### src/rtl/core_sequencer.sv
// core_sequencer
// Loads the program memory from a valid/ready word stream, then paces the
// 5-stage core with one step strobe every STEP_CYCLES cycles. Owns the PC,
// redirects it on taken branches (with a one-cycle flush), drains the pipeline
// after the last instruction and reports done/error.
//
// Ports:
//   clk, rst                  clock (rising edge), async active-high reset
//   start, load_len           begin a load of load_len words (IDLE/DONE only)
//   load_valid/load_data/load_ready   program word stream handshake
//   pmem_we/pmem_waddr/pmem_wdata     registered program memory write port
//   step, pc                  pipeline advance strobe and byte PC for fetch
//   branch_taken/branch_target        branch redirect from execute
//   flush                     one-cycle squash of fetch/decode
//   halt_req                  stop execution
//   running, done, error      status (error is sticky)
//
// state   | meaning
// S_IDLE  | waiting for start after reset
// S_LOAD  | accepting program words from the stream
// S_RUN   | issuing steps, advancing pc
// S_DRAIN | last instruction fetched, stepping the pipeline empty
// S_DONE  | finished (normal, halt or bad branch); pc held
module core_sequencer #(
  parameter int MEM_DEPTH   = 32,
  parameter int STEP_CYCLES = 5,
  parameter int DRAIN_STEPS = 4
) (
  input  logic        clk,
  input  logic        rst,
  input  logic        start,
  input  logic [5:0]  load_len,
  input  logic        load_valid,
  input  logic [31:0] load_data,
  output logic        load_ready,
  output logic        pmem_we,
  output logic [4:0]  pmem_waddr,
  output logic [31:0] pmem_wdata,
  output logic        step,
  output logic [7:0]  pc,
  input  logic        branch_taken,
  input  logic [7:0]  branch_target,
  output logic        flush,
  input  logic        halt_req,
  output logic        running,
  output logic        done,
  output logic        error
);

  localparam int PW = (STEP_CYCLES > 1) ? $clog2(STEP_CYCLES) : 1;
  localparam int DW = (DRAIN_STEPS > 1) ? $clog2(DRAIN_STEPS) : 1;
  localparam logic [PW-1:0] PACE_LAST  = PW'(STEP_CYCLES - 1);
  localparam logic [DW-1:0] DRAIN_LAST = DW'(DRAIN_STEPS - 1);
  localparam logic [5:0]    MAX_LEN    = 6'(MEM_DEPTH);

  typedef enum logic [2:0] {S_IDLE, S_LOAD, S_RUN, S_DRAIN, S_DONE} state_t;

  state_t          state, state_nxt;
  logic [5:0]      len;
  logic [5:0]      wcnt;
  logic [PW-1:0]   pace;
  logic [DW-1:0]   dcnt;

  logic idle_like, active, start_ok, xfer, last_word, pc_at_last, br_ok, pace_tc;
  logic unused_tgt_lsbs;

  // Byte-offset bits of the target are meaningless for word-aligned fetch.
  assign unused_tgt_lsbs = ^branch_target[1:0];

  assign idle_like  = (state == S_IDLE) || (state == S_DONE);
  assign active     = (state == S_RUN) || (state == S_DRAIN);
  assign start_ok   = (load_len != 6'd0) && (load_len <= MAX_LEN);
  assign xfer       = (state == S_LOAD) && load_valid && load_ready;
  assign last_word  = (wcnt == len - 6'd1);
  assign pc_at_last = (pc == {len - 6'd1, 2'b00});
  assign br_ok      = (branch_target[7:2] < len);
  assign pace_tc    = (pace == PACE_LAST);

  // halt and branch both suppress the step of their cycle.
  assign step    = active && !halt_req && !branch_taken && pace_tc;
  assign running = active;
  assign done    = (state == S_DONE);

  always_ff @(posedge clk or posedge rst) begin
    if (rst) state <= S_IDLE;
    else     state <= state_nxt;
  end

  always_comb begin
    state_nxt = state;
    case (state)
      S_IDLE, S_DONE: if (start && start_ok) state_nxt = S_LOAD;
      S_LOAD:         if (xfer && last_word) state_nxt = S_RUN;
      S_RUN, S_DRAIN: begin
        if (halt_req)            state_nxt = S_DONE;
        else if (branch_taken)   state_nxt = br_ok ? S_RUN : S_DONE;
        else if (step) begin
          if (state == S_RUN && pc_at_last)            state_nxt = S_DRAIN;
          else if (state == S_DRAIN && dcnt == DRAIN_LAST) state_nxt = S_DONE;
        end
      end
      default:        state_nxt = S_IDLE;
    endcase
  end

  always_ff @(posedge clk or posedge rst) begin
    if (rst) begin
      len        <= '0;
      wcnt       <= '0;
      pace       <= '0;
      dcnt       <= '0;
      pc         <= '0;
      load_ready <= 1'b0;
      pmem_we    <= 1'b0;
      pmem_waddr <= '0;
      pmem_wdata <= '0;
      flush      <= 1'b0;
      error      <= 1'b0;
    end else begin
      pmem_we <= xfer;
      flush   <= active && !halt_req && branch_taken && br_ok;

      if (idle_like && start) begin
        if (start_ok) begin
          len        <= load_len;
          wcnt       <= '0;
          error      <= 1'b0;
          load_ready <= 1'b1;
        end else begin
          error <= 1'b1;
        end
      end

      if (xfer) begin
        pmem_waddr <= wcnt[4:0];
        pmem_wdata <= load_data;
        wcnt       <= wcnt + 6'd1;
        if (last_word) begin
          load_ready <= 1'b0;
          pc         <= '0;
          pace       <= '0;
        end
      end

      if (active && !halt_req) begin
        if (branch_taken) begin
          if (br_ok) begin
            pc   <= {branch_target[7:2], 2'b00};
            pace <= '0;
          end else begin
            error <= 1'b1;
          end
        end else begin
          pace <= pace_tc ? '0 : pace + 1'b1;
          if (step) begin
            if (state == S_RUN) begin
              if (pc_at_last) dcnt <= '0;
              else            pc   <= pc + 8'd4;
            end else begin
              dcnt <= dcnt + 1'b1;
            end
          end
        end
      end
    end
  end

endmodule

### config.mk
export PLATFORM = asap7
export DESIGN_NAME = core_sequencer
export DESIGN_NICKNAME = d
export VERILOG_FILES = /design/src/rtl/core_sequencer.sv
export SDC_FILE = /design/constraint.sdc
export NUM_CORES = 1
export LEC_CHECK = 0
export ABC_AREA = 1
export BUFFER_PORTS_ARGS = -buffer_cell BUFx3_ASAP7_75t_R
export CORE_ASPECT_RATIO = 1.2
export CORE_MARGIN = 1
export CORE_UTILIZATION = 40
export CORNER = WC
export DETAILED_ROUTE_END_ITERATION = 10
export HOLD_SLACK_MARGIN = 10.0
export SYNTH_ARGS = -nofsm -noshare
export SYNTH_HDL_FRONTEND = slang
export SYNTH_SLANG_ARGS = --single-unit
export TNS_END_PERCENT = 5
### constraint.sdc
# times in ps, capacitances in fF
create_clock -name clk -period 710 [get_ports clk]
set_clock_uncertainty 20 [all_clocks]
set_input_delay 71 -clock clk [delete_from_list [all_inputs] [get_ports clk]]
set_output_delay 71 -clock clk [all_outputs]
set_load 0.5 [all_outputs]
==> results of run 1 <==
-- stage by stage --
stage	hold WS (ps)	power [mW]	worst slack, ps	utilization [%]
2_1_floorplan	61.24	0.4118	193.8	-
3_3_place_gp	66.11	0.4679	104.4	48.69
3_5_place_dp	68.18	0.4714	98.61	48.69
4_1_cts	19.50	0.5378	92.89	51.91
5_1_grt	18.35	0.5586	71.21	51.91
6_report	23.50	0.5332	95.14	51.91
-- layer usage --
layer / vias to the layer above / wire length, um / global-route usage, %
M7: - / 0 / 0
M6: 0 / 0 / 0
M5: 0 / 58 / 2.548
M4: 50 / 105 / 2.423
M3: 226 / 653 / 16.47
M2: 2600 / 507 / 16.55
M1: 1896 / - / -
-- tightest hold or removal path: stages --
cell and delay [ps]:
BUFx3 21, INVx1 19, NAND2x1 18, OAI21x1 20
OAI21x1 14
-- layout by cell type, fill, tap and decap left out, drive strengths merged --
master,count
BUF,163
INV,101
DFFASRHQN,69
TIEHI,69
AND3,57
AO21,51
NAND2,39
NOR2,31
OAI21,30
AOI21,24
AND2,19
XOR2,14
NAND3,11
OA21,4
NOR3,4
OR3,3
OAI22,3
AO32,3
XNOR2,2
MAJ,2
AOI22,1
AOI211,1
-- how the worst max path moves through the flow --
stage	start	to	slack, ps	cells after the start
after detailed placement	len[2]	pc[3]	99	9
final	len[2]	pc[3]	95	9
after CTS	len[2]	pc[3]	93	9
after global placement	len[2]	pc[3]	104	9
after floorplan	len[2]	pc[2]	194	10
after global routing	len[2]	pc[3]	71	9
-- power by group through the flow --
stage | sequential (mW) | clock (mW) | combinational [mW]
4_1_cts | 0.169 | 0.0635 | 0.306
3_5_place_dp | 0.171 | 0 | 0.300
6_report | 0.168 | 0.0619 | 0.303
5_1_grt | 0.171 | 0.0666 | 0.321
3_3_place_gp | 0.170 | 0 | 0.298
2_1_floorplan | 0.158 | 0 | 0.254
-- registers in the layout, indices dropped and copies added (netlist names) --
name / flops
pmem_wdata: 32
len: 6
error: 1
pmem_we: 1
pace: 3
dcnt: 2
pc: 8
flush: 1
pmem_waddr: 5
state: 3
wcnt: 6
load_ready: 1
-- logic make-up after synthesis --
| group | Yosys count | synth area share, % |
|---|---|---|
| flip-flops | 69 | 40.77 |
| adder cells (fa/ha/maj) | 2 | 0.4091 |
| buffers and inverters | 119 | 10.18 |
| other | 1 | 0.06818 |
| AO/OA/AOI/OAI | 117 | 19.14 |
| AND/OR/NAND/NOR | 164 | 25.41 |
| XOR/XNOR | 16 | 4.023 |
-- final cells by class --
type | instances | area [um2]
Tap cell | 102 | 2.974
Fill cell | 862 | 76.17
Timing Repair Buffer | 153 | 12.63
Sequential cell | 69 | 26.16
Multi-Input combinational cell | 299 | 31.42
Tie cell | 69 | 3.018
Clock inverter | 6 | 0.5540
Clock buffer | 10 | 1.123
Inverter | 95 | 4.345
-- repair_timing --
item                       4_1_cts  5_1_grt
hold buffers                    47        0
setup buffers                    0        0
setup endpoints to repair        0        0
hold endpoints to repair        77        0
==> run_results.csv, run 1 <==
group,metric,value,unit
die,start_util,40.50,%
setup_path,reg2reg_depth,9,
route,route.detailed.drc,0,
synthesis,synth.avg_cell_area,0.1315,um2
power,p_switching,0.2273,mW
synthesis,syn_area,64.15,um2
synthesis,synth_warnings,1,
setup_path,cp_cell_sequence,"NAND3x2 > NOR2x2 > INVx4 > NAND2x2 > XOR2x2 > NOR3x2 > NOR3x1 > AOI21x1 > NAND2x1",
cells_and_area,areaGrowthSynthToFinish,28.16,%
global_routing,grtUsageTotal,7.792,%
sta,setup_viol,0,
cells_and_area,final_area,82.22,um2
clocking,cts_tree,"built",
route,drt_iter0_drc,95,
status,status,"finished clean",
placement,io_buffer_count,101,
setup_path,r2r-start,"len[2]",
min_path,hold_depth,5,
synthesis,synth_top_area_share,40.77,%
synthesis,syn_inst,488,
setup_path,critical_path_class,"reg -> reg",
power,vdd_drop_max,1.462,mV
die,dieArea,215.2,um2
sta,finalHoldViolations,0,
clocking,ctsLongestPathBuffers,2,
synthesis,synth_top_flop_cell,"DFFASRHQNx1",
placement,routabilityCongestion,0.5118,
setup_path,end_kind,"register",
placement,detailed_place_hpwl,1002,um
min_path,hold_end,"state[2]",
die,core-area,158.4,um2
sta,fmax,1626,MHz
sta,worst_pin_slew,219.4,ps
global_routing,first_global_vias,4712,
flow_run,drv_cap,0,
synthesis,synth.top_cells.by_count,"87 x INVx1, 69 x DFFASRHQNx1, 57 x AND3x1",
clocking,clock_sinks,69,
synthesis,synth.yosys.seq_area_share,40.77,%
cells_and_area,n_antenna_cell,0,
setup_path,crit_path_max_incr_delay,158,ps
synthesis,synth_cell_types,34,
sta,fin_tns_setup,0,ps
setup_path,reg2reg_to,"pc[3]",
route,routed_via_density,5.943,
setup_path,required,754,ps
setup_path,crit_buf_inv,1,
route,postRouteAntennaNets,0,
power,p_sw_share,42.64,%
synthesis,synth_area_leaders,"DFFASRHQNx1 41%, AND3x1 7.8%, AO21x1 7.0%",
synthesis,synthArstFlopShare,100.0,%
min_path,hold_class,"in -> reg",
setup_path,rrSetupSlack,95,ps
global_routing,grt_max_degree,47,
global_routing,grt_pass1_wl,2152,um
placement,place_inst,740,
route,via_count,4772,
setup_path,cp_top_family,"simple AND/OR/NAND/NOR gates",
sta,drv_slew,0,
sta,period_minus_slack,614.9,ps
clocking,clkTransAtPathRegs,37,ps
die,die_h,15.87,um
die,die_w,13.56,um
power,pwr-share-comb,56.8,%
placement,dpl_cell_area,77.11,um2
clocking,cts-htree-levels,3,
cells_and_area,final_layout_size_suffix_gt1_share,32.67,%
power,leakagePower,815.3,nW
clocking,clock_latency,92,ps
route,wl,1325,um
die,rows,51,
route,routedWlPerCell,1.650,um
cells_and_area,final_cells,803,
sta,rsz0062_at_grt,"false",
synthesis,yosysMostFrequentCell,"INVx1",
clocking,cts_buffers,9,
die,io_pins,104,
route,first_pass_iters,2,
synthesis,yosysTopAreaCell,"DFFASRHQNx1",
global_routing,grt-ovfl-total,0,
setup_path,crit_fanout,10,
setup_path,start_kind,"register",
synthesis,ys_ff_latch,69,
setup_path,slowest_stage,"DFFASRHQNx1",
clocking,cts-resized-gates,0,
cells_and_area,nets,748,
power,power_density,6486,nW/um2
power,clkPwrFrac,11.6,%
clocking,clockRootBuffer,"BUFx4",
sta,finalCritPeriodShare,86.60,%
setup_path,worstPathArrival,658,ps
min_path,min_from,"halt_req",
power,p_seq_share,31.5,%
power,internal_power,0.3051,mW
sta,slew_headroom,31.45,%
(Power assumes the default switching activity.)
==> run 2: changes to the inputs <==
--- a/config.mk
+++ b/config.mk
@@ -11,6 +11,7 @@
 export CORE_MARGIN = 1
 export CORE_UTILIZATION = 40
 export CORNER = WC
+export CTS_BUF_LIST = BUFx8_ASAP7_75t_R
 export DETAILED_ROUTE_END_ITERATION = 10
 export HOLD_SLACK_MARGIN = 10.0
 export SYNTH_ARGS = -nofsm -noshare
==> run 2 against run 1 <==
Cell count down 5.9%. Die area unchanged. Sequential share of layout area up 1.2 points. Register-to-register slack better by 4 ps. Routed wire length down 2.2%. Critical path depth unchanged. Clock power up 20%. Largest power group unchanged.
==> run_results.csv, run 2 (synthesized netlist as in run 1, its figures left out) <==
group,metric,value,unit
route,first_pass_iters,3,
route,routed_via_density,6.062,
cells_and_area,nets,701,
clocking,cts-htree-levels,3,
clocking,clock_latency,77,ps
clocking,hold_buffers,0,
flow_run,drv_cap,0,
sta,finalHoldViolations,0,
route,wl,1296,um
sta,fmax,1637,MHz
clocking,cts-resized-gates,0,
cells_and_area,n_antenna_cell,0,
setup_path,crit_path_max_incr_delay,153,ps
die,io_pins,104,
clocking,cts_buffers,9,
setup_path,start_kind,"register",
cells_and_area,largest-register,"pmem_wdata",
die,die_w,13.56,um
sta,setup_ws,99.26,ps
cells_and_area,areaGrowthSynthToFinish,23.61,%
min_path,hold_class,"in -> reg",
setup_path,crit_cells,9,
clocking,clockRootBuffer,"BUFx8",
setup_path,r2r-start,"len[2]",
global_routing,first_global_vias,4480,
die,die_h,15.87,um
setup_path,slowest_stage,"DFFASRHQNx1",
setup_path,worstPathArrival,637,ps
global_routing,grt_max_degree,47,
setup_path,crit_buf_inv,1,
sta,period_minus_slack,610.7,ps
global_routing,grt_pass1_wl,2102,um
global_routing,grt-ovfl-total,0,
sta,drv_slew,0,
setup_path,rrSetupSlack,99,ps
route,wl_m2,499,um
sta,slew_headroom,31.48,%
setup_path,reg2reg_to,"pc[3]",
route,postRouteAntennaNets,0,
setup_path,cp_cell_sequence,"NAND3x2 > NOR2x2 > INVx4 > NAND2x2 > XOR2x2 > NOR3x2 > NOR3x1 > AOI21x1 > NAND2x1",
sta,setup_viol,0,
route,top_layer_used,"M5",
setup_path,reg2reg_depth,9,
setup_path,crit_end,"pc[3]",
cells_and_area,mostFrequentLayoutCells,"101 x BUFx3, 85 x INVx1, 69 x DFFASRHQNx1, 69 x TIEHIx1, 57 x AND3x1",
die,core-area,158.4,um2
placement,detailed_place_hpwl,1002,um
sta,rsz0062_at_grt,"false",
route,drt_iter0_drc,107,
cells_and_area,mostFrequentLayoutCell,"BUFx3",
die,dieArea,215.2,um2
cells_and_area,largest_reg_flops,32,
die,start_util,40.50,%
placement,dpl_cell_area,77.11,um2
clocking,postCtsSetupRepairBufs,0,
setup_path,crit_fanout,10,
power,power_density,6828,nW/um2
cells_and_area,final_util,50.07,%
route,m3_wirelength,633,um
cells_and_area,final_area,79.30,um2
sta,fin_tns_setup,0,ps
clocking,cts_tree,"built",
route,routedWlPerCell,1.714,um
placement,routabilityCongestion,0.5118,
placement,io_buffer_count,101,
setup_path,cp_top_family,"simple AND/OR/NAND/NOR gates",
power,power,0.5415,mW
route,via_count,4583,
clocking,ctsLongestPathBuffers,2,
setup_path,critical_path_class,"reg -> reg",
route,route.detailed.drc,0,
cells_and_area,reg_top3,"pmem_wdata: 32 flops, pc: 8 flops",
global_routing,grtUsageTotal,7.666,%
clocking,clkTransAtPathRegs,24,ps
setup_path,end_kind,"register",
cells_and_area,final_cells,756,
setup_path,crit_start,"len[2]",
route,m4_length,100,um
die,rows,51,
power,leakagePower,782.3,nW
status,status,"finished clean",
sta,whs,16.03,ps
placement,place_inst,740,
clocking,clock_sinks,69,
placement,dp_slack,98.61,ps
sta,worst_pin_slew,219.3,ps
sta,finalCritPeriodShare,86.02,%
setup_path,required,736,ps
cells_and_area,final_layout_size_suffix_gt1_share,27.83,%
power,vdd_drop_max,1.509,mV
-- run 2: worst min-delay path by stage --
| stage | from | to | cells past startpoint |
|---|---|---|---|
| 2_1_floorplan | pmem_waddr[0] | pmem_waddr[0] | 1 |
| 5_1_grt | branch_taken | error | 2 |
| 6_report | branch_taken | error | 2 |
| 4_1_cts | branch_taken | error | 2 |
| 3_5_place_dp | pmem_waddr[0] | pmem_waddr[0] | 1 |
| 3_3_place_gp | pmem_waddr[0] | pmem_waddr[0] | 1 |
-- run 2: where the power goes --
part	internal [mW]	switching [mW]	leakage, nW
Clock	0.0377	0.0366	39.6
Sequential	0.136	0.0324	152
Combinational	0.140	0.158	590
Total	0.314	0.227	782
-- run 2: layer usage --
metal	vias to the layer above	GRT usage [%]
M3	218	15.93
M2	2509	16.52
M5	0	2.937
M6	0	0
M7	-	0
M4	54	2.085
M1	1802	-
-- run 2: worst register-to-register path, stage delays in order (launching register included) --
cell	delay, ps
DFFASRHQNx1	153
NAND3x2	103
NOR2x2	57
INVx4	23
NAND2x2	19
XOR2x2	60
NOR3x2	29
NOR3x1	62
AOI21x1	34
NAND2x1	22
-- run 2: area by class of cell --
type / count / area, um2
flip-flops and latches: 69 / 26.16
tie cells: 69 / 3.018
clock inverters: 7 / 0.6124
inverters: 95 / 4.345
fillers: 889 / 79.08
well taps: 102 / 2.974
multi-input cells: 299 / 31.42
repair buffers: 106 / 9.200
clock buffers: 9 / 1.575
==> run 3: changes to the inputs <==
--- a/config.mk
+++ b/config.mk
@@ -5,7 +5,7 @@
 export SDC_FILE = /design/constraint.sdc
 export NUM_CORES = 1
 export LEC_CHECK = 0
-export ABC_AREA = 1
+export ABC_AREA = 0
 export BUFFER_PORTS_ARGS = -buffer_cell BUFx3_ASAP7_75t_R
 export CORE_ASPECT_RATIO = 1.2
 export CORE_MARGIN = 1
==> run 3 against run 2 <==
Cell count down 12%. Maximum frequency up 1.3%. Core utilization up 2.9 points. Synthesized cell count down 20%. Critical endpoint is now pc[4]. Die area down 12%. Highest routed layer unchanged.
==> run_results.csv, run 3 <==
group,metric,value,unit
placement,io_buffer_count,101,
setup_path,crit_start,"len[1]",
synthesis,synthSimpleGateAreaFrac,18.88,%
clocking,ctsLongestPathBuffers,2,
die,die_w,12.72,um
global_routing,grt-ovfl-total,0,
route,postRouteAntennaNets,0,
route,wl_m2,415,um
route,wl,1096,um
sta,rsz0062_at_grt,"false",
min_path,min_from,"branch_target[4]",
synthesis,synth.avg_cell_area,0.1414,um2
status,status,"finished clean",
route,m4_length,79,um
synthesis,synthArstFlopShare,100.0,%
die,io_pins,104,
global_routing,first_global_vias,3818,
setup_path,start_kind,"register",
route,routedWlPerCell,1.651,um
die,core-area,135.0,um2
clocking,clock_latency,75,ps
synthesis,yosysMostFrequentCell,"DFFASRHQNx1",
min_path,hold_class,"in -> reg",
route,route.detailed.drc,0,
placement,detailed_place_hpwl,841.3,um
die,start_util,40.84,%
sta,period_minus_slack,602.7,ps
synthesis,synth_warnings,1,
synthesis,synth_fa_ha_area_share,0.2380,%
sta,drv_slew,0,
clocking,cts_tree,"built",
synthesis,synth_cell_types,37,
synthesis,ys_ff_latch,69,
synthesis,synth_top_flop_cell,"DFFASRHQNx1",
clocking,cts_buffers,9,
setup_path,r2r-start,"len[1]",
route,drt_iter0_drc,64,
clocking,clock_sinks,69,
cells_and_area,n_antenna_cell,0,
setup_path,crit_fanout,9,
clocking,cts-htree-levels,3,
route,via_count,3949,
sta,finalHoldViolations,0,
sta,finalCritPeriodShare,84.89,%
power,power_density,6786,nW/um2
clocking,postCtsSetupRepairBufs,0,
synthesis,synth.yosys.seq_area_share,47.45,%
route,routed_via_density,5.947,
die,rows,47,
global_routing,grtUsageTotal,7.301,%
setup_path,required,736,ps
clocking,clockRootBuffer,"BUFx8",
global_routing,grt_pass1_wl,1801,um
cells_and_area,largest-register,"pmem_wdata",
route,m3_wirelength,538,um
die,dieArea,188.9,um2
flow_run,drv_cap,0,
setup_path,worstPathArrival,629,ps
die,die_h,14.86,um
synthesis,synth.top_cells.by_count,"69 x DFFASRHQNx1, 68 x INVx1, 46 x OA21x2",
synthesis,synth_compound_area_share,18.17,%
sta,worst_pin_slew,250.6,ps
synthesis,synth_area_leaders,"DFFASRHQNx1 47%, OA21x2 8.5%, OR2x2 5.6%",
sta,slew_headroom,21.69,%
placement,routabilityCongestion,0.5393,
sta,setup_viol,0,
power,vdd_drop_max,2.317,mV
synthesis,syn_area,55.13,um2
synthesis,synth_top_area_share,47.45,%
power,leakagePower,729.3,nW
cells_and_area,nets,617,
route,first_pass_iters,4,
sta,fin_tns_setup,0,ps
cells_and_area,final_layout_size_suffix_gt1_share,44.74,%
cells_and_area,mostFrequentLayoutCell,"BUFx3",
synthesis,yosysTopAreaCell,"DFFASRHQNx1",
synthesis,synth_comb_area_leader,"simple AND/OR/NAND/NOR gates",
synthesis,syn_inst,390,
cells_and_area,mostFrequentLayoutCells,"101 x BUFx3, 69 x DFFASRHQNx1, 69 x TIEHIx1",
cells_and_area,largest_reg_flops,32,
global_routing,grt_max_degree,49,
setup_path,end_kind,"register",
sta,fmax,1659,MHz
setup_path,critical_path_class,"reg -> reg",
cells_and_area,reg_top3,"pmem_wdata: 32 flops, pc: 8 flops",
synthesis,synth_xor_area_share,7.035,%
power,power,0.4855,mW
cells_and_area,areaGrowthSynthToFinish,29.78,%
clocking,clkTransAtPathRegs,24,ps
-- run 3: cell count changes in the layout (fill, tap and decap cells not counted), moves of 12 or more --
cell,change
AOI21x1,-19
XNOR2x2,+12
OA21x2,+42
INVx1,-18
NOR2x1,-19
OR2x2,+35
OAI21x1,-25
NAND2x1,-15
AO21x1,-28
AND3x1,-42
-- run 3: where the power goes --
group	total (mW)	switching [mW]	internal [mW]
Combinational	0.232	0.0887	0.143
Clock	0.0782	0.0346	0.0436
Sequential	0.176	0.0284	0.147
Total	0.486	0.152	0.333
-- run 3: final timing paths --
path,slack [ps],endpoint,depth (start not counted)
worst max-delay path,107,pc[4],7
worst min-delay path,18,pc[4],2
worst min register to register,65,pmem_waddr[1],1
min in group asynchronous,29,pmem_wdata[21],2
worst max register to register,107,pc[4],7
max in group asynchronous,464,pmem_wdata[3],3
-- run 3: routing by layer --
| layer | part of all wire [%] | vias up | GRT usage, % |
|---|---|---|---|
| M7 | 0 | - | 0 |
| M6 | 0 | 0 | 0 |
| M5 | 5.7 | 0 | 3.518 |
| M4 | 7.2 | 62 | 2.345 |
| M3 | 49 | 191 | 14.49 |
| M2 | 38 | 2163 | 15.50 |
| M1 | - | 1533 | - |
-- run 3: kinds of logic (layout without fill, tap and decap cells) --
kind of cell             after synthesis  after routing
buffers and inverters                 87            199
XOR/XNOR                              24             24
AND/OR/NAND/NOR                      112            112
flip-flops                            69             69
other                                  1             69
adder cells (fa/ha/maj)                1              1
AO/OA/AOI/OAI                         96             96
-- run 3: cell type report --
type,count,area [um2]
Fill cell,762,63.45
Sequential cell,69,26.16
Multi-Input combinational cell,233,24.44
Timing Repair Buffer,112,9.637
Inverter,71,3.222
Tie cell,69,3.018
Tap cell,94,2.741
Clock buffer,11,1.925
Clock inverter,5,0.4082
-- run 3: critical path, stage by stage, from the launching register on --
cell and delay, ps:
DFFASRHQNx1 133, AND5x1 85, XNOR2x2 66, XNOR2x1 32
OR5x1 103, AND3x2 57, NOR2x2 30, AO221x1 45
-- run 3: through the flow --
step | cells | setup slack [ps] | cell area, um2 | util, % | hold slack [ps]
4_1_cts | 664 | 103.8 | 71.54 | 53.00 | 15.66
3_3_place_gp | 642 | 105.5 | 68.77 | 50.94 | 64.32
6_report | 664 | 107.3 | 71.54 | 53.00 | 17.65
2_1_floorplan | 458 | 153.1 | 58.10 | - | 58.01
3_5_place_dp | 642 | 106.1 | 68.77 | 50.94 | 66.68
5_1_grt | 664 | 84.31 | 71.54 | 53.00 | 15.71
-- run 3: repair_timing --
item | 4_1_cts | 5_1_grt
hold endpoints to repair | 6 | 0
gates resized for setup | 0 | 0
hold buffers | 6 | 0
